--- config.mk ---
export PLATFORM = asap7
export DESIGN_NAME = hzu_sb
export DESIGN_NICKNAME = d
export VERILOG_FILES = /design/src/rtl/hzu_sb.sv
export SDC_FILE = /design/constraint.sdc
export NUM_CORES = 1
export LEC_CHECK = 0
export ABC_AREA = 1
export BUFFER_PORTS_ARGS = -buffer_cell BUFx2_ASAP7_75t_R
export CAP_MARGIN = 20
export CORE_UTILIZATION = 60
export CORNER = BC
export CTS_CLUSTER_SIZE = 12
export DETAILED_ROUTE_END_ITERATION = 8
export GPL_TIMING_DRIVEN = 0
export PLACE_DENSITY = 0.95
export SLEW_MARGIN = 20
export SYNTH_ARGS = -nofsm -noshare
export SYNTH_HDL_FRONTEND = slang
export SYNTH_SLANG_ARGS = --single-unit
--- constraint.sdc ---
# times in ps, capacitances in fF
create_clock -name clk -period 500 [get_ports clk]
set_input_delay 100 -clock clk [delete_from_list [all_inputs] [get_ports clk]]
set_output_delay 100 -clock clk [all_outputs]
set_load 5 [all_outputs]
--- src/rtl/hzu_sb.sv ---
// hzu_sb: scoreboarded hazard unit for the 5-stage in-order core.
//
// Combines the classic MEM/WB forwarding, load-use, load-store and
// branch-flush rules with a per-register pending scoreboard for
// variable-latency ops (divider, wait-stated memory). These ops leave the
// pipeline at EX and write back out of band.
//
// Ports:
//   clk, rst             clock, synchronous active-high reset
//   *_id                 ID stage sources/destination, store and long-latency flags
//   *_ex                 EX stage sources/destination, load flag, long-latency issue,
//                        taken branch
//   *_mem, *_wb          MEM/WB destinations, write enables, load/store flags
//   lat_done/lat_rd_addr long-latency writeback port
//   forward_*_sel        operand forward selects (00 rf, 01 MEM, 10 WB)
//   forward_store_sel    store-data forward select (00 normal, 01 WB)
//   stall/flush_*        pipeline control
//   busy_regs            scoreboard bits, bit 0 always 0
//   pending_cnt          outstanding long-latency ops
//   sb_err               sticky protocol error
//   stall_cycles         saturating count of stalled cycles
//
// Handshake: there is no valid/ready pair here. lat_issue_ex and lat_done
// are single-cycle strobes that are sampled at every rising clk edge. The
// long-latency unit must never report lat_done for a register it was not
// issued.
module hzu_sb #(
  parameter int NUM_REGS    = 32,
  parameter int AW          = 5,
  parameter int MAX_PENDING = 4,
  parameter int CNT_W       = 16
) (
  input  logic                             clk,
  input  logic                             rst,
  input  logic [AW-1:0]                    rs1_addr_id,
  input  logic [AW-1:0]                    rs2_addr_id,
  input  logic [AW-1:0]                    rd_addr_id,
  input  logic                             is_store_id,
  input  logic                             is_lat_id,
  input  logic [AW-1:0]                    rs1_addr_ex,
  input  logic [AW-1:0]                    rs2_addr_ex,
  input  logic [AW-1:0]                    rd_addr_ex,
  input  logic                             rd_we_ex,
  input  logic                             is_load_ex,
  input  logic                             lat_issue_ex,
  input  logic                             tk_brnch_ex,
  input  logic [AW-1:0]                    rs2_addr_mem,
  input  logic [AW-1:0]                    rd_addr_mem,
  input  logic                             rd_we_mem,
  input  logic                             is_load_mem,
  input  logic                             is_store_mem,
  input  logic [AW-1:0]                    rd_addr_wb,
  input  logic                             rd_we_wb,
  input  logic                             lat_done,
  input  logic [AW-1:0]                    lat_rd_addr,
  output logic [1:0]                       forward_a_sel,
  output logic [1:0]                       forward_b_sel,
  output logic [1:0]                       forward_store_sel,
  output logic                             stall,
  output logic                             flush_if_id,
  output logic                             flush_id_ex,
  output logic [NUM_REGS-1:0]              busy_regs,
  output logic [$clog2(MAX_PENDING+1)-1:0] pending_cnt,
  output logic                             sb_err,
  output logic [CNT_W-1:0]                 stall_cycles
);

  localparam int PW = $clog2(MAX_PENDING+1);
  localparam logic [PW-1:0] MAX_PW = PW'(MAX_PENDING);
  localparam logic [PW:0]   MAX_P1 = (PW+1)'(MAX_PENDING);

  // A register is trackable when it is not x0 and lies inside the file.
  function automatic logic trackable(input logic [AW-1:0] a);
    return (a != '0) && (int'(a) < NUM_REGS);
  endfunction

  // Scoreboard lookup that tolerates addresses beyond NUM_REGS.
  function automatic logic busy_at(input logic [NUM_REGS-1:0] v,
                                   input logic [AW-1:0] a);
    logic r;
    r = 1'b0;
    for (int i = 1; i < NUM_REGS; i++)
      if (a == AW'(i)) r = v[i];
    return r;
  endfunction

  // ---------------- forwarding ----------------
  logic mem_fwd_ok, wb_fwd_ok;
  assign mem_fwd_ok = rd_we_mem && !is_load_mem && (rd_addr_mem != '0);
  assign wb_fwd_ok  = rd_we_wb && (rd_addr_wb != '0);

  always_comb begin
    forward_a_sel     = 2'b00;
    forward_b_sel     = 2'b00;
    forward_store_sel = 2'b00;
    if (mem_fwd_ok && rd_addr_mem == rs1_addr_ex)     forward_a_sel = 2'b01;
    else if (wb_fwd_ok && rd_addr_wb == rs1_addr_ex)  forward_a_sel = 2'b10;
    if (mem_fwd_ok && rd_addr_mem == rs2_addr_ex)     forward_b_sel = 2'b01;
    else if (wb_fwd_ok && rd_addr_wb == rs2_addr_ex)  forward_b_sel = 2'b10;
    if (is_store_mem && wb_fwd_ok && rd_addr_wb == rs2_addr_mem)
      forward_store_sel = 2'b01;
  end

  // ---------------- stall sources ----------------
  logic load_use_rs1, load_use_rs2, store_hz;
  logic raw_rs1, raw_rs2, waw_hz, issue_hz, cap_hz, any_stall;
  logic [PW:0] cap_sum;

  assign load_use_rs1 = is_load_ex && (rd_addr_ex != '0) && (rd_addr_ex == rs1_addr_id);
  assign load_use_rs2 = is_load_ex && !is_store_id && (rd_addr_ex != '0) &&
                        (rd_addr_ex == rs2_addr_id);
  assign store_hz = is_store_id && (rs2_addr_id != '0) &&
                    ((is_load_ex  && rd_addr_ex  == rs2_addr_id) ||
                     (is_load_mem && rd_addr_mem == rs2_addr_id) ||
                     (rd_we_wb    && rd_addr_wb  == rs2_addr_id));

  // A source whose producer is writing back this very cycle reads the
  // write-through regfile, so it is released without a forward path.
  assign raw_rs1 = busy_at(busy_regs, rs1_addr_id) &&
                   !(lat_done && lat_rd_addr == rs1_addr_id);
  assign raw_rs2 = busy_at(busy_regs, rs2_addr_id) &&
                   !(lat_done && lat_rd_addr == rs2_addr_id);
  assign waw_hz  = is_lat_id && busy_at(busy_regs, rd_addr_id);
  // The op leaving EX is not yet in the scoreboard, so match it directly.
  assign issue_hz = lat_issue_ex && (rd_addr_ex != '0) &&
                    ((rd_addr_ex == rs1_addr_id) || (rd_addr_ex == rs2_addr_id));
  assign cap_sum = {1'b0, pending_cnt} + {{PW{1'b0}}, lat_issue_ex};
  assign cap_hz  = is_lat_id && (cap_sum >= MAX_P1);

  assign any_stall = load_use_rs1 || load_use_rs2 || store_hz ||
                     raw_rs1 || raw_rs2 || waw_hz || issue_hz || cap_hz;

  // A taken branch squashes the ID instruction, so its hazards are moot.
  assign stall       = any_stall && !tk_brnch_ex;
  assign flush_if_id = tk_brnch_ex;
  assign flush_id_ex = tk_brnch_ex || stall;

  // ---------------- scoreboard update ----------------
  logic issue_v, done_v, done_ok, issue_ok, same_reg, issue_busy_err, full_err;
  logic [NUM_REGS-1:0] busy_nxt;
  logic [PW-1:0]       cnt_nxt;
  logic                err_nxt;

  assign issue_v  = lat_issue_ex && trackable(rd_addr_ex);
  assign done_v   = lat_done && trackable(lat_rd_addr);
  assign done_ok  = done_v && busy_at(busy_regs, lat_rd_addr);
  assign same_reg = done_ok && (lat_rd_addr == rd_addr_ex);
  // Re-issuing to a register that retires this same cycle is legal.
  assign issue_busy_err = issue_v && busy_at(busy_regs, rd_addr_ex) && !same_reg;
  // A slot retiring this cycle can be reused by the issue in the same cycle.
  assign full_err = issue_v && (pending_cnt == MAX_PW) && !done_ok;
  assign issue_ok = issue_v && !issue_busy_err && !full_err;

  always_comb begin
    busy_nxt = busy_regs;
    for (int i = 1; i < NUM_REGS; i++) begin
      if (done_ok  && lat_rd_addr == AW'(i)) busy_nxt[i] = 1'b0;
      if (issue_ok && rd_addr_ex  == AW'(i)) busy_nxt[i] = 1'b1;  // set wins
    end
    busy_nxt[0] = 1'b0;
    cnt_nxt = pending_cnt;
    if (issue_ok && !done_ok)      cnt_nxt = pending_cnt + 1'b1;
    else if (!issue_ok && done_ok) cnt_nxt = pending_cnt - 1'b1;
    err_nxt = sb_err || (done_v && !done_ok) || issue_busy_err || full_err;
  end

  always_ff @(posedge clk) begin
    if (rst) begin
      busy_regs    <= '0;
      pending_cnt  <= '0;
      sb_err       <= 1'b0;
      stall_cycles <= '0;
    end else begin
      busy_regs   <= busy_nxt;
      pending_cnt <= cnt_nxt;
      sb_err      <= err_nxt;
      if (stall && stall_cycles != '1)
        stall_cycles <= stall_cycles + 1'b1;
    end
  end

  // Operand sources in EX feed only the forward selects; EX rd_we is
  // implied for loads and long-latency ops and is kept for interface parity.
  logic unused_ok;
  assign unused_ok = rd_we_ex;

endmodule

--- asap7_excerpts/config.mk ---
# Excerpt of asap7/config.mk
# The design's config.mk overrides what is set with ?=.
export DONT_USE_CELLS          = *x1p*_ASAP7* *xp*_ASAP7*
export DONT_USE_CELLS          += SDF* ICG*
export IO_PLACER_H             ?= M4
export IO_PLACER_V             ?= M5
export PLACE_DENSITY ?= 0.60
export MIN_ROUTING_LAYER       ?= M2
export MIN_CLK_ROUTING_LAYER   ?= M4
export MAX_ROUTING_LAYER       ?= M7
--- asap7_excerpts/tech.lef ---
# Excerpt of asap7/lef/asap7_tech_1x_201209.lef
LAYER M1
  TYPE ROUTING ;
  DIRECTION VERTICAL ;
  PITCH 0.036 ;
  WIDTH 0.018 ;
END M1
LAYER M2
  TYPE ROUTING ;
  DIRECTION HORIZONTAL ;
  WIDTH 0.018 ;
  PITCH 0.045 0.036 ;
END M2
LAYER M3
  TYPE ROUTING ;
  DIRECTION VERTICAL ;
  PITCH 0.036 ;
  WIDTH 0.018 ;
END M3
LAYER M4
  TYPE ROUTING ;
  DIRECTION HORIZONTAL ;
  PITCH 0.048 ;
  WIDTH 0.024 ;
END M4
LAYER M5
  TYPE ROUTING ;
  DIRECTION VERTICAL ;
  PITCH 0.048 ;
  WIDTH 0.024 ;
END M5
LAYER M6
  TYPE ROUTING ;
  DIRECTION HORIZONTAL ;
  PITCH 0.064 ;
  WIDTH 0.032 ;
END M6
LAYER M7
  TYPE ROUTING ;
  DIRECTION VERTICAL ;
  PITCH 0.064 ;
  WIDTH 0.032 ;
  TYPE ROUTING ;
  DIRECTION VERTICAL ;
END M7
# Excerpt of asap7/lef/asap7sc7p5t_28_R_1x_220121a.lef
SITE asap7sc7p5t
  CLASS CORE ;
  SIZE 0.054 BY 0.270 ;
END asap7sc7p5t
--- asap7_excerpts/setRC.tcl ---
# Excerpt of asap7/setRC.tcl
# Resistance in kohm and capacitance in fF, per um of wire. Final timing uses extracted values instead.
set_layer_rc -layer M2 -resistance 4.62311E-02 -capacitance 1.84542E-01
set_layer_rc -layer M3 -resistance 3.63251E-02 -capacitance 1.53955E-01
set_layer_rc -layer M4 -resistance 2.03083E-02 -capacitance 1.89434E-01
set_layer_rc -layer M5 -resistance 1.93005E-02 -capacitance 1.71593E-01
set_layer_rc -layer M6 -resistance 1.18619E-02 -capacitance 1.76146E-01
set_layer_rc -layer M7 -resistance 1.25311E-02 -capacitance 1.47030E-01
set_wire_rc -signal -resistance 3.23151E-02 -capacitance 1.73323E-01
set_wire_rc -clock -resistance 5.13971E-02 -capacitance 1.44549E-01
--- asap7_excerpts/cells.lib ---
/* An excerpt, not the whole library; the values are those that the flow read. It holds, for a
   selection of cell families, the type with the most instances after synthesis (run 1). It also
   covers part of the worst setup path after synthesis (run 1). Delay tables are given for some arcs
   of that path, cut to the rows and columns near its slews and loads. All files have the units and
   conditions of the first. Everything else is left out. */
/* asap7/lib/NLDM/asap7sc7p5t_AO_RVT_FF_nldm_211120.lib.gz */
library (asap7sc7p5t_AO_RVT_FF_nldm_211120) {
  delay_model : table_lookup;
  capacitive_load_unit (1,ff);
  leakage_power_unit : "1pW";
  time_unit : "1ps";
  voltage_unit : "1V";
  input_threshold_pct_fall : 50;
  input_threshold_pct_rise : 50;
  nom_temperature : 0;
  nom_voltage : 0.77;
  output_threshold_pct_fall : 50;
  output_threshold_pct_rise : 50;
  slew_lower_threshold_pct_fall : 10;
  slew_lower_threshold_pct_rise : 10;
  slew_upper_threshold_pct_fall : 90;
  slew_upper_threshold_pct_rise : 90;
  operating_conditions (PVT_0P77V_0C) {
    process : 1;
    temperature : 0;
    voltage : 0.77;
  }
  cell (AOI21x1_ASAP7_75t_R) {
    area : 0.11664;
    leakage_power () {
      value : 80.7926;
    }
    pin (Y) {
      direction : output;
      function : "(!A1 * !B) + (!A2 * !B)";
    }
    pin (A1) {
      direction : input;
      capacitance : 1.23979;
    }
    pin (A2) {
      direction : input;
      capacitance : 1.08977;
    }
    pin (B) {
      direction : input;
      capacitance : 1.24162;
    }
  }
}
/* asap7/lib/NLDM/asap7sc7p5t_INVBUF_RVT_FF_nldm_220122.lib.gz */
library (asap7sc7p5t_INVBUF_RVT_FF_nldm_211120) {
  lu_table_template (delay_template_7x7_x1) {
    variable_1 : input_net_transition;
    variable_2 : total_output_net_capacitance;
  }
  cell (BUFx6f_ASAP7_75t_R) {
    area : 0.1458;
    pin (Y) {
      direction : output;
      function : "A";
      timing () {
        related_pin : "A";
        timing_sense : positive_unate;
        timing_type : combinational;
        cell_fall (delay_template_7x7_x1) {
          index_1 ("10, 20");
          index_2 ("11.52, 23.04");
          values ( \
            "17.745, 22.5971", \
            "20.795, 25.6444" \
          );
        }
      }
    }
    pin (A) {
      direction : input;
      capacitance : 1.33316;
    }
  }
  cell (INVx1_ASAP7_75t_R) {
    area : 0.04374;
    leakage_power () {
      value : 32.6162;
    }
    pin (Y) {
      direction : output;
      function : "!A";
    }
    pin (A) {
      direction : input;
      capacitance : 0.683716;
    }
  }
  cell (INVx2_ASAP7_75t_R) {
    area : 0.05832;
    pin (Y) {
      direction : output;
      function : "!A";
      timing () {
        related_pin : "A";
        timing_sense : negative_unate;
        timing_type : combinational;
        cell_rise (delay_template_7x7_x1) {
          index_1 ("20, 40");
          index_2 ("2.88, 5.76");
          values ( \
            "11.2629, 15.8389", \
            "14.9511, 21.1601" \
          );
        }
      }
    }
    pin (A) {
      direction : input;
      capacitance : 1.32045;
    }
  }
}
/* asap7/lib/NLDM/asap7sc7p5t_OA_RVT_FF_nldm_211120.lib.gz */
library (asap7sc7p5t_OA_RVT_FF_nldm_211120) {
  lu_table_template (delay_template_7x7_x1) {
    variable_1 : input_net_transition;
    variable_2 : total_output_net_capacitance;
  }
  cell (OAI21x1_ASAP7_75t_R) {
    area : 0.11664;
    pin (Y) {
      direction : output;
      function : "(!A1 * !A2) + (!B)";
      timing () {
        related_pin : "A2";
        timing_sense : negative_unate;
        timing_type : combinational;
        cell_fall (delay_template_7x7_x1) {
          index_1 ("5, 10, 20, 40");
          index_2 ("0.72, 1.44, 2.88");
          values ( \
            "6.1407, 7.62529, 10.5357", \
            "7.03989, 8.62288, 11.5487", \
            "8.36556, 10.1542, 13.3661", \
            "10.1684, 12.3779, 16.1787" \
          );
        }
      }
    }
    pin (A1) {
      direction : input;
      capacitance : 1.23921;
    }
    pin (A2) {
      direction : input;
      capacitance : 1.07892;
    }
    pin (B) {
      direction : input;
      capacitance : 1.37889;
    }
  }
}
/* asap7/lib/NLDM/asap7sc7p5t_SIMPLE_RVT_FF_nldm_211120.lib.gz */
library (asap7sc7p5t_SIMPLE_RVT_FF_nldm_250407) {
  lu_table_template (delay_template_7x7) {
    variable_1 : input_net_transition;
    variable_2 : total_output_net_capacitance;
  }
  cell (AND3x1_ASAP7_75t_R) {
    area : 0.08748;
    pin (Y) {
      direction : output;
      function : "(A * B * C)";
      timing () {
        related_pin : "A";
        timing_sense : positive_unate;
        timing_type : combinational;
        cell_fall (delay_template_7x7) {
          index_1 ("20, 40");
          index_2 ("0.72, 1.44");
          values ( \
            "14.2767, 16.2625", \
            "17.5378, 19.602" \
          );
        }
      }
    }
    pin (A) {
      direction : input;
      capacitance : 0.653322;
    }
    pin (B) {
      direction : input;
      capacitance : 0.612447;
    }
    pin (C) {
      direction : input;
      capacitance : 0.645417;
    }
  }
  cell (NOR2x1_ASAP7_75t_R) {
    area : 0.08748;
    pin (Y) {
      direction : output;
      function : "(!A * !B)";
      timing () {
        related_pin : "B";
        timing_sense : negative_unate;
        timing_type : combinational;
        cell_fall (delay_template_7x7) {
          index_1 ("10, 20");
          index_2 ("2.88, 5.76");
          values ( \
            "12.5792, 19.3799", \
            "15.6103, 22.5113" \
          );
        }
      }
    }
    pin (A) {
      direction : input;
      capacitance : 1.08944;
    }
    pin (B) {
      direction : input;
      capacitance : 1.10419;
    }
  }
  cell (OR4x1_ASAP7_75t_R) {
    area : 0.10206;
    cell_leakage_power : 68.2901;
    leakage_power () {
      value : 68.2901;
    }
    pin (Y) {
      direction : output;
      function : "(A) + (B) + (C) + (D)";
    }
    pin (A) {
      direction : input;
      capacitance : 0.65693;
    }
    pin (B) {
      direction : input;
      capacitance : 0.613645;
    }
    pin (C) {
      direction : input;
      capacitance : 0.612334;
    }
    pin (D) {
      direction : input;
      capacitance : 0.630443;
    }
  }
}
# The excerpt's cells in the synthesized netlist (run 1)

Cells by type:

| cell type        | count | area (um^2) |
|---|---|---|
| INVx1            | 104   | 4.549 |
| OR4x1            | 74    | 7.552 |
| AOI21x1          | 72    | 8.398 |
| AND3x1           | 67    | 5.861 |
| NOR2x1           | 58    | 5.074 |
| OAI21x1          | 31    | 3.616 |
| INVx2            | 8     | 0.467 |
| BUFx6f           | 7     | 1.021 |
| other types (33) | 466   | 61.528 |
| total            | 887   | 98.065 |

# Slew, load and delay along the worst setup path after synthesis (run 1)

No wires, ideal clock.

Path type: input to output
Input arrival: 100.0 ps

Arcs:

| cell type | arc     | transitions  | input transition (ps) | fanout | load capacitance (fF) | arc delay (ps) |
|---|---|---|---|---|---|---|
| BUFx2     | A to Y  | fall to fall | 0.0                   | 10     | 8.84                  | 21.5 |
| INVx2     | A to Y  | fall to rise | 24.7                  | 4      | 3.25                  | 12.8 |
| NOR2x1    | B to Y  | rise to fall | 15.6                  | 5      | 3.47                  | 15.7 |
| AND3x1    | A to Y  | fall to fall | 24.2                  | 2      | 1.17                  | 16.2 |
| AND2x2    | A to Y  | fall to fall | 8.6                   | 1      | 0.66                  | 14.8 |
| OR4x1     | A to Y  | fall to fall | 6.5                   | 1      | 0.66                  | 21.8 |
| OR4x1     | A to Y  | fall to fall | 9.6                   | 1      | 1.24                  | 24.7 |
| AOI21x1   | B to Y  | fall to rise | 12.6                  | 2      | 1.65                  | 12.3 |
| OAI21x1   | A2 to Y | rise to fall | 16.2                  | 2      | 1.73                  | 10.2 |
| NOR2x1    | B to Y  | fall to rise | 13.5                  | 1      | 1.22                  | 9.6 |
| AOI21x1   | A1 to Y | rise to fall | 12.4                  | 1      | 0.58                  | 7.8 |
| BUFx4     | A to Y  | fall to fall | 9.0                   | 8      | 10.94                 | 26.6 |
| BUFx6f    | A to Y  | fall to fall | 19.2                  | 10     | 17.79                 | 23.2 |

Arrival: 317.1 ps
Required time: 400.0 ps
Path slack: 82.9 ps

==> results of run 1 <==
==> report_power, final <==
group | switching (mW) | internal (mW)
clock | 0.0534 | 0.0603
combinational | 0.114 | 0.0781
sequential | 0.00614 | 0.159
==> cells by family (layout without fill, tap and decap cells) <==
logic type | after synthesis | count (layout) | share of synthesized area
AOI/OAI and AO/OA | 193 | 193 | 0.218
xor gates and xnor gates | 62 | 62 | 0.101
adders and majority gates | 1 | 1 | 0.00208
buffers and inverters | 186 | 292 | 0.119
DFF | 51 | 51 | 0.152
other | 1 | 2 | 0.000446
and+or+nand+nor | 393 | 393 | 0.407
==> area by class of cell <==
class	instances	area [µm²]	share of cell area
multi-input combinational	649	71.5	0.655
clock buffer	8	1.18	0.0108
sequential	51	14.9	0.136
inverter	119	5.63	0.0515
tap	94	2.74	0.0251
tie	2	0.0875	0.000801
timing repair buffer	98	7.14	0.0654
buffer	67	6.05	0.0554
==> critical path: cells and delay by family <==
kind | cells | cell delay [ps]
compound gates | 5 | 72
buf+inv | 7 | 123
simple gates | 5 | 71
==> stage by stage <==
step,worst slack [ps],hold WS (ps)
global placement,31.7,44.9
global route,21.3,50.7
CTS,29.9,47.0
finish,27.8,47.1
floorplan,82.9,46.6
detailed placement,29.7,46.7
==> how the worst max path moves through the flow <==
stage	cells past startpoint	from	endpoint	slack, ps
floorplan	13	rs2_addr_id[3]	stall	83
global placement	17	rd_addr_id[0]	stall	32
detailed placement	17	rd_addr_id[0]	stall	30
CTS	17	rd_addr_id[0]	stall	30
global route	17	rd_addr_id[0]	stall	21
finish	17	rd_addr_id[0]	stall	28
==> cell usage in the layout (no fill, tap or decap), types with 2 or more instances in the layout <==
master,Yosys,final
OAI21x1,31,31
OAI22x1,2,2
OR2x2,4,4
OA21x2,15,15
BUFx6f,7,7
AO22x1,15,15
NAND2x1,59,59
OR5x1,11,11
BUFx4f,0,2
AND4x1,27,27
NOR2x2,11,11
OA211x2,2,2
XOR2x2,34,34
BUFx3,4,4
NOR2x1,58,58
AND5x1,6,6
INVx3,5,5
XNOR2x2,28,28
INVx1,104,104
AND3x1,67,67
NAND2x2,7,7
BUFx2,52,150
AO32x1,4,4
AND2x2,33,33
NAND3x1,26,26
BUFx4,1,6
NOR3x1,8,8
DFFHQNx1,51,51
AOI21x1,72,72
BUFx12f,3,3
OR4x1,74,74
TIELOx1,1,2
AO21x1,47,47
AOI22x1,3,3
INVx2,8,8
==> sequential cells by signal, summed over array words and instances (netlist names) <==
| register | flops |
|---|---|
| pending_cnt | 3 |
| busy_regs | 31 |
| stall_cycles | 16 |
| sb_err | 1 |
==> metal layers <==
metal,GRT usage,share of wire,up-vias
M6,0,0.0031,0
M1,-,-,3261
M7,0,0,-
M4,0.0487,0.18,160
M3,0.281,0.46,972
M5,0.0542,0.059,14
M2,0.322,0.30,4397
==> flow_metrics.py, run 1 <==
metrics = {
    "layout": {
        "fillers": 827,
        "stdcell_count": 1088,
        "nets": 1057,
        "final_util": 0.675,
        "antenna_cells": 0,
        "areaGrowthSynthToFinish_pct": 11.3,
        "drive_above_1_share": 0.327,
        "final_cell_area_um2": 109,
    },
    "worst_setup_path": {
        "timing.rr.start": "busy_regs[10]",
        "path_max_fanout": 10,
        "ff2ff_path_depth": 17,
        "r2r_setup_slack_ps": 143,
        "crit_arrival_ps": 372,
        "worst-setup-path-type": "in -> out",
        "cpMaxStageDelayCell": "BUFx4",
        "worstReg2RegEnd": "pending_cnt[2]",
        "cp_cell_sequence": "BUFx2 > INVx1 > NAND2x1 > INVx1 > AND2x2 > NAND2x1 > OA21x2 > AND2x2 > INVx1 > OA21x2 > OA21x2 > AOI21x1 > NOR2x1 > AOI21x1 > BUFx4 > BUFx6f > BUFx2",
        "required_ps": 400,
        "max_stage_delay_ps": 27,
        "cp-start-kind": "input pin",
        "cp-end-kind": "primary output",
    },
    "route": {
        "wire_per_inst_um": 2.39,
        "dr_wl_m3_um": 1200,
        "drt_iter0_markers": 274,
        "wl_m2_um": 768,
        "m4_length_um": 472,
        "avgViaCountPerCell": 8.09,
        "antenna_left": 0,
        "vias": 8804,
        "dr.pass1.iters": 4,
        "wirelength_um": 2600,
        "drcViolationCount": 0,
    },
    "worst_hold_path": {
        "min_path_type": "reg -> reg",
        "hold_depth": 3,
        "worstHoldEndpoint": "stall_cycles[15]",
        "hp-start": "stall_cycles[15]",
    },
    "die": {
        "die_width_um": 14.8,
        "start_util": 0.606,
        "die_area_um2": 219,
        "die_y_um": 14.8,
        "core_um2": 162,
        "ioPinCount": 124,
        "row_count": 47,
    },
    "clock_tree": {
        "clkTransAtPathRegs_ps": 23,
        "cts_setup_buffers": 0,
        "clk_path_buf_depth": 2,
        "clock_tree.root_cell": "BUFx4",
        "cts_sinks": 51,
        "cts_hold_buffers": 0,
        "clock_latency_ps": 46,
        "numCtsBuffers": 5,
        "cts_resized": 0,
        "htree_levels": 2,
        "cts_tree": "done",
    },
    "placed_design": {
        "portBuffers": 98,
        "place.gp.congestion": 0.676,
        "placed_cells": 1080,
        "postPlaceCellArea_um2": 108,
        "hpwl_um": 2120,
    },
    "synth": {
        "yosys-top-cells-area": "DFFHQNx1 (15%), AOI21x1 (8.6%), OR4x1 (7.7%)",
        "yosysTopAreaCellShare": 0.152,
        "yosys_register_bits": 51,
        "avgSynthCellArea_um2": 0.111,
        "synthesis.area_um2": 98.1,
        "yosysSeqAreaShare": 0.152,
        "synth_ff_type": "DFFHQNx1",
        "synth_most_common_cell": "INVx1",
        "yosys.area.top_type": "DFFHQNx1",
        "netlist-cell-type-count": 41,
        "synth_cells": 887,
        "async_reset_ff_frac": 0,
        "ys.warnings.count": 1,
        "netlist_top_cells_count": "INVx1 (104), OR4x1 (74), AOI21x1 (72), AND3x1 (67), NAND2x1 (59)",
    },
    "timing": {
        "final.period_utilization": 0.944,
        "worst_pin_slew_ps": 67.9,
        "min_period_ps": 472,
        "fin_skew_ps": 3.48,
        "hold_violations": 0,
        "finalMaxSlewViolations": 0,
        "rsz0062_at_grt": "false",
        "fmax_mhz": 2120,
        "slew_headroom": 0.788,
        "setup-violations-final": 0,
        "fin_setup_tns_ps": 0,
    },
    "power_and_ir_drop": {
        "p_per_area_mw_per_mm2": 4320,
        "leakage_nw": 73.4,
        "power.total_mw": 0.472,
        "ir_drop_mv": 1.74,
    },
    "global_route": {
        "grt_pass1_vias": 7922,
        "grt_pass1_wl_um": 3980,
        "overflow": 0,
        "grt.total_usage": 0.145,
        "grt_max_degree": 16,
    },
    "flow_run": {
        "max_cap_violations": 0,
    },
    "status": {
        "status": "completed",
    },
}
Power figures use the tool's default switching activity.
==> run 2: changes to the inputs <==
--- a/config.mk
+++ b/config.mk
@@ -14,6 +14,7 @@
 export DETAILED_ROUTE_END_ITERATION = 8
 export GPL_TIMING_DRIVEN = 0
 export PLACE_DENSITY = 0.95
+export REMOVE_ABC_BUFFERS = 1
 export SLEW_MARGIN = 20
 export SYNTH_ARGS = -nofsm -noshare
 export SYNTH_HDL_FRONTEND = slang
==> run 2 against run 1 <==
  * Cell area down 3.9%
  * Hold slack lost 0.31 ps
  * Wire length shrank 3.1%
  * Die area is the same
  * Clock skew up 1.1 ps
  * Worst setup slack worse by 5.4 ps
  * Critical path depth is 6 lower
==> flow_metrics.py, run 2 (synthesized netlist as in run 1, its figures left out) <==
metrics = {
    "timing": {
        "fin_setup_tns_ps": 0,
        "hold_violations": 0,
        "fin_skew_ps": 4.59,
        "min_period_ps": 478,
        "fmax_mhz": 2090,
        "worst_pin_slew_ps": 241,
        "final.period_utilization": 0.955,
        "fin_ws_ps": 22.4,
        "slew_headroom": 0.248,
        "rsz0062_at_grt": "false",
        "finalMaxSlewViolations": 0,
        "setup-violations-final": 0,
    },
    "route": {
        "dr.pass1.iters": 4,
        "avgViaCountPerCell": 8.17,
        "wire_per_inst_um": 2.41,
        "antenna_left": 0,
        "vias": 8551,
        "wirelength_um": 2520,
        "drt_iter0_markers": 240,
        "drcViolationCount": 0,
    },
    "layout": {
        "stdcell_count": 1046,
        "final_common_cell": "BUFx2",
        "nets": 1015,
        "layout_common_cells": "BUFx2 (119), INVx1 (102), OR4x1 (74)",
        "final_cell_area_um2": 105,
        "drive_above_1_share": 0.299,
        "largest_register": "busy_regs",
        "areaGrowthSynthToFinish_pct": 7.02,
        "largest_reg_flops": 31,
        "antenna_cells": 0,
        "top_regs": "busy_regs x31, stall_cycles x16, pending_cnt x3",
    },
    "global_route": {
        "grt_pass1_wl_um": 3880,
        "grt_max_degree": 49,
        "grt.total_usage": 0.140,
        "overflow": 0,
        "grt_pass1_vias": 7729,
    },
    "clock_tree": {
        "numCtsBuffers": 5,
        "clk_path_buf_depth": 2,
        "clock_latency_ps": 46,
        "cts_sinks": 51,
        "clkTransAtPathRegs_ps": 24,
        "clock_tree.root_cell": "BUFx4",
        "htree_levels": 2,
        "cts_tree": "done",
    },
    "worst_hold_path": {
        "hp-start": "stall_cycles[15]",
        "min_path_type": "reg -> reg",
    },
    "placed_design": {
        "hpwl_um": 1960,
        "postPlaceCellArea_um2": 104,
        "placed_cells": 1037,
        "pre_cts_slack_ps": -68.3,
        "portBuffers": 120,
        "place.gp.congestion": 0.640,
    },
    "worst_setup_path": {
        "cp-end-kind": "primary output",
        "crit_arrival_ps": 378,
        "timing.rr.start": "busy_regs[10]",
        "cp_cell_sequence": "BUFx3 > INVx4 > AO22x1 > OR5x1 > AND2x2 > AO21x1 > AND2x2 > OAI21x1 > NOR2x1 > AOI21x1 > BUFx2",
        "cp-start-kind": "input pin",
        "path_max_fanout": 35,
        "critPathMostFrequentCell": "AND2x2",
        "max_stage_delay_ps": 37,
        "cpMaxStageDelayCell": "AOI21x1",
        "crit_family": "buffers and inverters",
        "worst-setup-path-type": "in -> out",
        "critPathBufInv": 3,
        "crit_start": "rd_addr_ex[4]",
        "required_ps": 400,
    },
    "status": {
        "status": "completed",
    },
    "power_and_ir_drop": {
        "leakage_nw": 69.3,
        "ir_drop_mv": 2.07,
        "p_per_area_mw_per_mm2": 4140,
        "power.total_mw": 0.435,
    },
    "die": {
        "die_area_um2": 219,
        "start_util": 0.606,
        "core_um2": 162,
        "die_width_um": 14.8,
        "ioPinCount": 124,
        "row_count": 47,
        "die_y_um": 14.8,
    },
    "flow_run": {
        "max_cap_violations": 0,
    },
}
[run 2: changes by cell type in the layout (fill, tap and decap cells not counted), moves of 2 or more]
cell     delta
BUFx12f     -3
BUFx2      -31
BUFx3       -2
BUFx4f      -2
BUFx6f      -7
INVx1       -2
[run 2: cell type report]
cell class / count / area [µm²]
inverter: 119 / 5.69
clock inverter: 3 / 0.292
timing repair buffer: 123 / 9.29
sequential: 51 / 14.9
clock buffer: 5 / 0.510
fill: 820 / 56.8
tie: 2 / 0.0875
tap: 94 / 2.74
multi-input combinational: 649 / 71.5
[run 2: worst min-delay path, delay by kind of cell (launching register included)]
kind	cells	cell delay, ps
buffers and inverters	1	9
DFF	1	38
AOI/OAI and AO/OA	1	7
and+or+nand+nor	1	6
[run 2: final timing paths]
kind / cells past startpoint / to / slack [ps]
min reg2reg: 3 / stall_cycles[15] / 47
max: 11 / stall / 22
max reg2reg: 18 / pending_cnt[2] / 115
min: 3 / stall_cycles[15] / 47
[run 2: stage by stage]
stage | hold slack, ps | util
2_1_floorplan | 46.5 | -
3_3_place_gp | 44.2 | 0.640
3_5_place_dp | 46.4 | 0.643
4_1_cts | 47.4 | 0.648
5_1_grt | 49.7 | 0.649
6_report | 46.8 | 0.649
[run 2: repair_timing]
action | 4_1_cts | 5_1_grt
cloned | 0 | 0
endpoints found under the hold margin | 0 | 0
endpoints found under the setup margin | 4 | 3
pin swaps | 0 | 1
hold buffers | 0 | 0
resized for setup | 3 | 2
setup buffers | 0 | 1
[run 2: power by group]
| part | internal [mW] | switching, mW |
|---|---|---|
| registers | 0.159 | 0.00608 |
| clock network | 0.0291 | 0.0580 |
| logic | 0.0699 | 0.113 |
[run 2: per-layer routing]
| metal | global-route usage | share of wire | up-vias | wire, µm |
|---|---|---|---|---|
| M7 | 0 | 0 | - | 0 |
| M4 | 0.0354 | 0.17 | 124 | 423 |
| M5 | 0.0413 | 0.046 | 2 | 115 |
| M2 | 0.310 | 0.29 | 4383 | 736 |
| M6 | 0 | 0.00040 | 0 | 1 |
| M1 | - | - | 3177 | - |
| M3 | 0.290 | 0.49 | 865 | 1240 |
==> run 3: changes to the inputs <==
--- a/config.mk
+++ b/config.mk
@@ -8,12 +8,12 @@
 export ABC_AREA = 1
 export BUFFER_PORTS_ARGS = -buffer_cell BUFx2_ASAP7_75t_R
 export CAP_MARGIN = 20
-export CORE_UTILIZATION = 60
+export CORE_UTILIZATION = 42
 export CORNER = BC
-export CTS_CLUSTER_SIZE = 12
+export CTS_CLUSTER_SIZE = 20
 export DETAILED_ROUTE_END_ITERATION = 8
 export GPL_TIMING_DRIVEN = 0
-export PLACE_DENSITY = 0.95
+export PLACE_DENSITY = 0.76
 export REMOVE_ABC_BUFFERS = 1
 export SLEW_MARGIN = 20
 export SYNTH_ARGS = -nofsm -noshare
==> constraint.sdc (replaced) <==
# times in ps, capacitances in fF
create_clock -name clk -period 530 [get_ports clk]
set_input_delay 106 -clock clk [delete_from_list [all_inputs] [get_ports clk]]
set_output_delay 106 -clock clk [all_outputs]
set_load 5 [all_outputs]
==> run 3 against run 2 <==
  * Clock skew up 0.23 ps
  * Critical path type unchanged
  * Flip-flop and latch count did not move
  * Die area up 37%
  * Non-clock buffer count grew 1
  * Critical endpoint unchanged
  * Worst setup slack worse by 16 ps
  * First-iteration DRC count increased by 21%
  * Sequential share of layout area down 0.16 points
  * Hold slack worse by 1.4 ps
==> flow_metrics.py, run 3 (synthesized netlist as in run 1, its figures left out) <==
metrics = {
    "layout": {
        "final_common_cell": "BUFx2",
        "stdcell_count": 1065,
        "layout_common_cells": "BUFx2 (119), INVx1 (103), OR4x1 (74)",
        "drive_above_1_share": 0.299,
        "antenna_cells": 0,
        "final_cell_area_um2": 106,
        "areaGrowthSynthToFinish_pct": 8.24,
        "largest_reg_flops": 31,
        "nets": 1016,
        "top_regs": "busy_regs x31, stall_cycles x16, pending_cnt x3",
        "largest_register": "busy_regs",
        "seqCellArea_um2": 14.9,
        "multi_input_area_um2": 71.5,
        "fillers": 1206,
    },
    "worst_setup_path": {
        "required_ps": 424,
        "max_stage_delay_ps": 37,
        "path_max_fanout": 35,
        "critPathBufInv": 4,
        "cp-end-kind": "primary output",
        "crit_family": "buffers and inverters",
        "worst-setup-path-type": "in -> out",
        "cp_cell_sequence": "BUFx3 > INVx4 > AO22x1 > OR5x1 > AND2x2 > AO21x1 > AND2x2 > OAI21x1 > NOR2x1 > AOI21x1 > BUFx10 > BUFx2",
        "critPathMostFrequentCell": "AND2x2",
        "cp-start-kind": "input pin",
        "cpMaxStageDelayCell": "AOI21x1",
        "crit_arrival_ps": 418,
    },
    "placed_design": {
        "place.gp.congestion": 0.618,
        "placed_cells": 1055,
        "portBuffers": 120,
        "hpwl_um": 1980,
        "postPlaceCellArea_um2": 105,
    },
    "status": {
        "status": "completed",
    },
    "global_route": {
        "grt.total_usage": 0.101,
        "grt_max_degree": 49,
        "overflow": 0,
        "grt_pass1_wl_um": 3920,
        "grt_pass1_vias": 7646,
    },
    "power_and_ir_drop": {
        "power.total_mw": 0.422,
        "seqPwrFrac": 0.370,
        "p_per_area_mw_per_mm2": 3970,
        "combPwrFrac": 0.412,
        "p_int_mw": 0.259,
        "leakage_nw": 70.0,
        "ir_drop_mv": 1.67,
        "p_sw_frac": 0.387,
        "pwr-share-clk": 0.218,
        "p_switching_mw": 0.163,
    },
    "die": {
        "ioPinCount": 124,
        "row_count": 56,
        "die_area_um2": 299,
        "die_y_um": 17.3,
        "core_um2": 230,
        "start_util": 0.426,
        "die_width_um": 17.3,
    },
    "clock_tree": {
        "cts_setup_buffers": 0,
        "clock_latency_ps": 47,
        "cts_sinks": 51,
        "cts_tree": "done",
        "numCtsBuffers": 5,
        "htree_levels": 2,
        "clkTransAtPathRegs_ps": 20,
        "cts_hold_buffers": 0,
        "clk_path_buf_depth": 2,
        "clock_tree.root_cell": "BUFx4",
    },
    "route": {
        "wire_per_inst_um": 2.43,
        "wirelength_um": 2580,
        "dr_wl_m3_um": 1250,
        "antenna_left": 0,
        "drcViolationCount": 0,
        "avgViaCountPerCell": 7.95,
        "dr.pass1.iters": 5,
        "vias": 8471,
        "drt_iter0_markers": 290,
        "wl_m2_um": 888,
        "m4_length_um": 354,
    },
    "timing": {
        "worst_pin_slew_ps": 132,
        "fmax_mhz": 1910,
        "finalMaxSlewViolations": 0,
        "min_period_ps": 524,
        "slew_headroom": 0.589,
        "rsz0062_at_grt": "false",
        "fin_skew_ps": 4.82,
        "hold_violations": 0,
        "setup-violations-final": 0,
        "final.period_utilization": 0.989,
    },
    "worst_hold_path": {
        "min_path_type": "reg -> reg",
    },
    "flow_run": {
        "max_cap_violations": 0,
    },
}
-- run 3: cell types whose count changed in the layout (fill, tap and decap cells not counted), sizes merged --
| cell | previous run | this run |
|---|---|---|
| BUF | 128 | 131 |
| INV | 122 | 120 |
-- run 3: metrics by stage --
stage	hold slack, ps	utilization	TNS (ps)	setup slack (ps)
final	45.3	0.461	0	5.96
after global routing	49.2	0.461	0	0.923
after CTS	45.9	0.458	0	16.4
after detailed placement	45.3	0.454	-93.2	-61.2
after global placement	44.8	0.452	-739	-79.4
after floorplan	46.5	-	0	44.2
-- run 3: final timing paths --
check	from	endpoint	slack [ps]	depth (start not counted)
worst min-delay path	stall_cycles[15]	stall_cycles[15]	45	3
worst min register to register	stall_cycles[15]	stall_cycles[15]	45	3
worst max-delay path	rd_addr_ex[4]	stall	6	12
worst max register to register	busy_regs[13]	pending_cnt[2]	138	17
-- run 3: area by class of cell --
type,instances,area share
clock buffers,7,0.00810
clock inverters,1,0.000687
inverters,119,0.0534
multi-input cells,649,0.673
flip-flops and latches,51,0.140
well taps,112,0.0308
tie cells,2,0.000824
repair buffers,124,0.0927
-- run 3: timing repair --
| item | in CTS | in global routing |
|---|---|---|
| setup endpoints to repair | 1 | 0 |
| gates resized for setup | 4 | 0 |
| endpoints found under the hold margin | 0 | 0 |
-- run 3: power by group through the flow --
stage          logic, mW  registers, mW  clock network [mW]
6_report           0.174          0.156              0.0920
4_1_cts            0.171          0.156              0.0938
3_3_place_gp       0.168          0.162                   0
3_5_place_dp       0.171          0.162                   0
5_1_grt            0.179          0.156              0.0978
2_1_floorplan      0.118          0.161                   0
-- run 3: routing by layer --
layer | global-route usage | share of wire
M3 | 0.204 | 0.48
M4 | 0.0292 | 0.14
M5 | 0.0259 | 0.034
M7 | 0 | 0
M6 | 0 | 0
M2 | 0.232 | 0.34
-- run 3: worst min-delay path, cell delays in order, from the launching register on --
cell and delay [ps]:
DFFHQNx1 37, INVx1 9, AOI21x1 7, NOR2x1 6
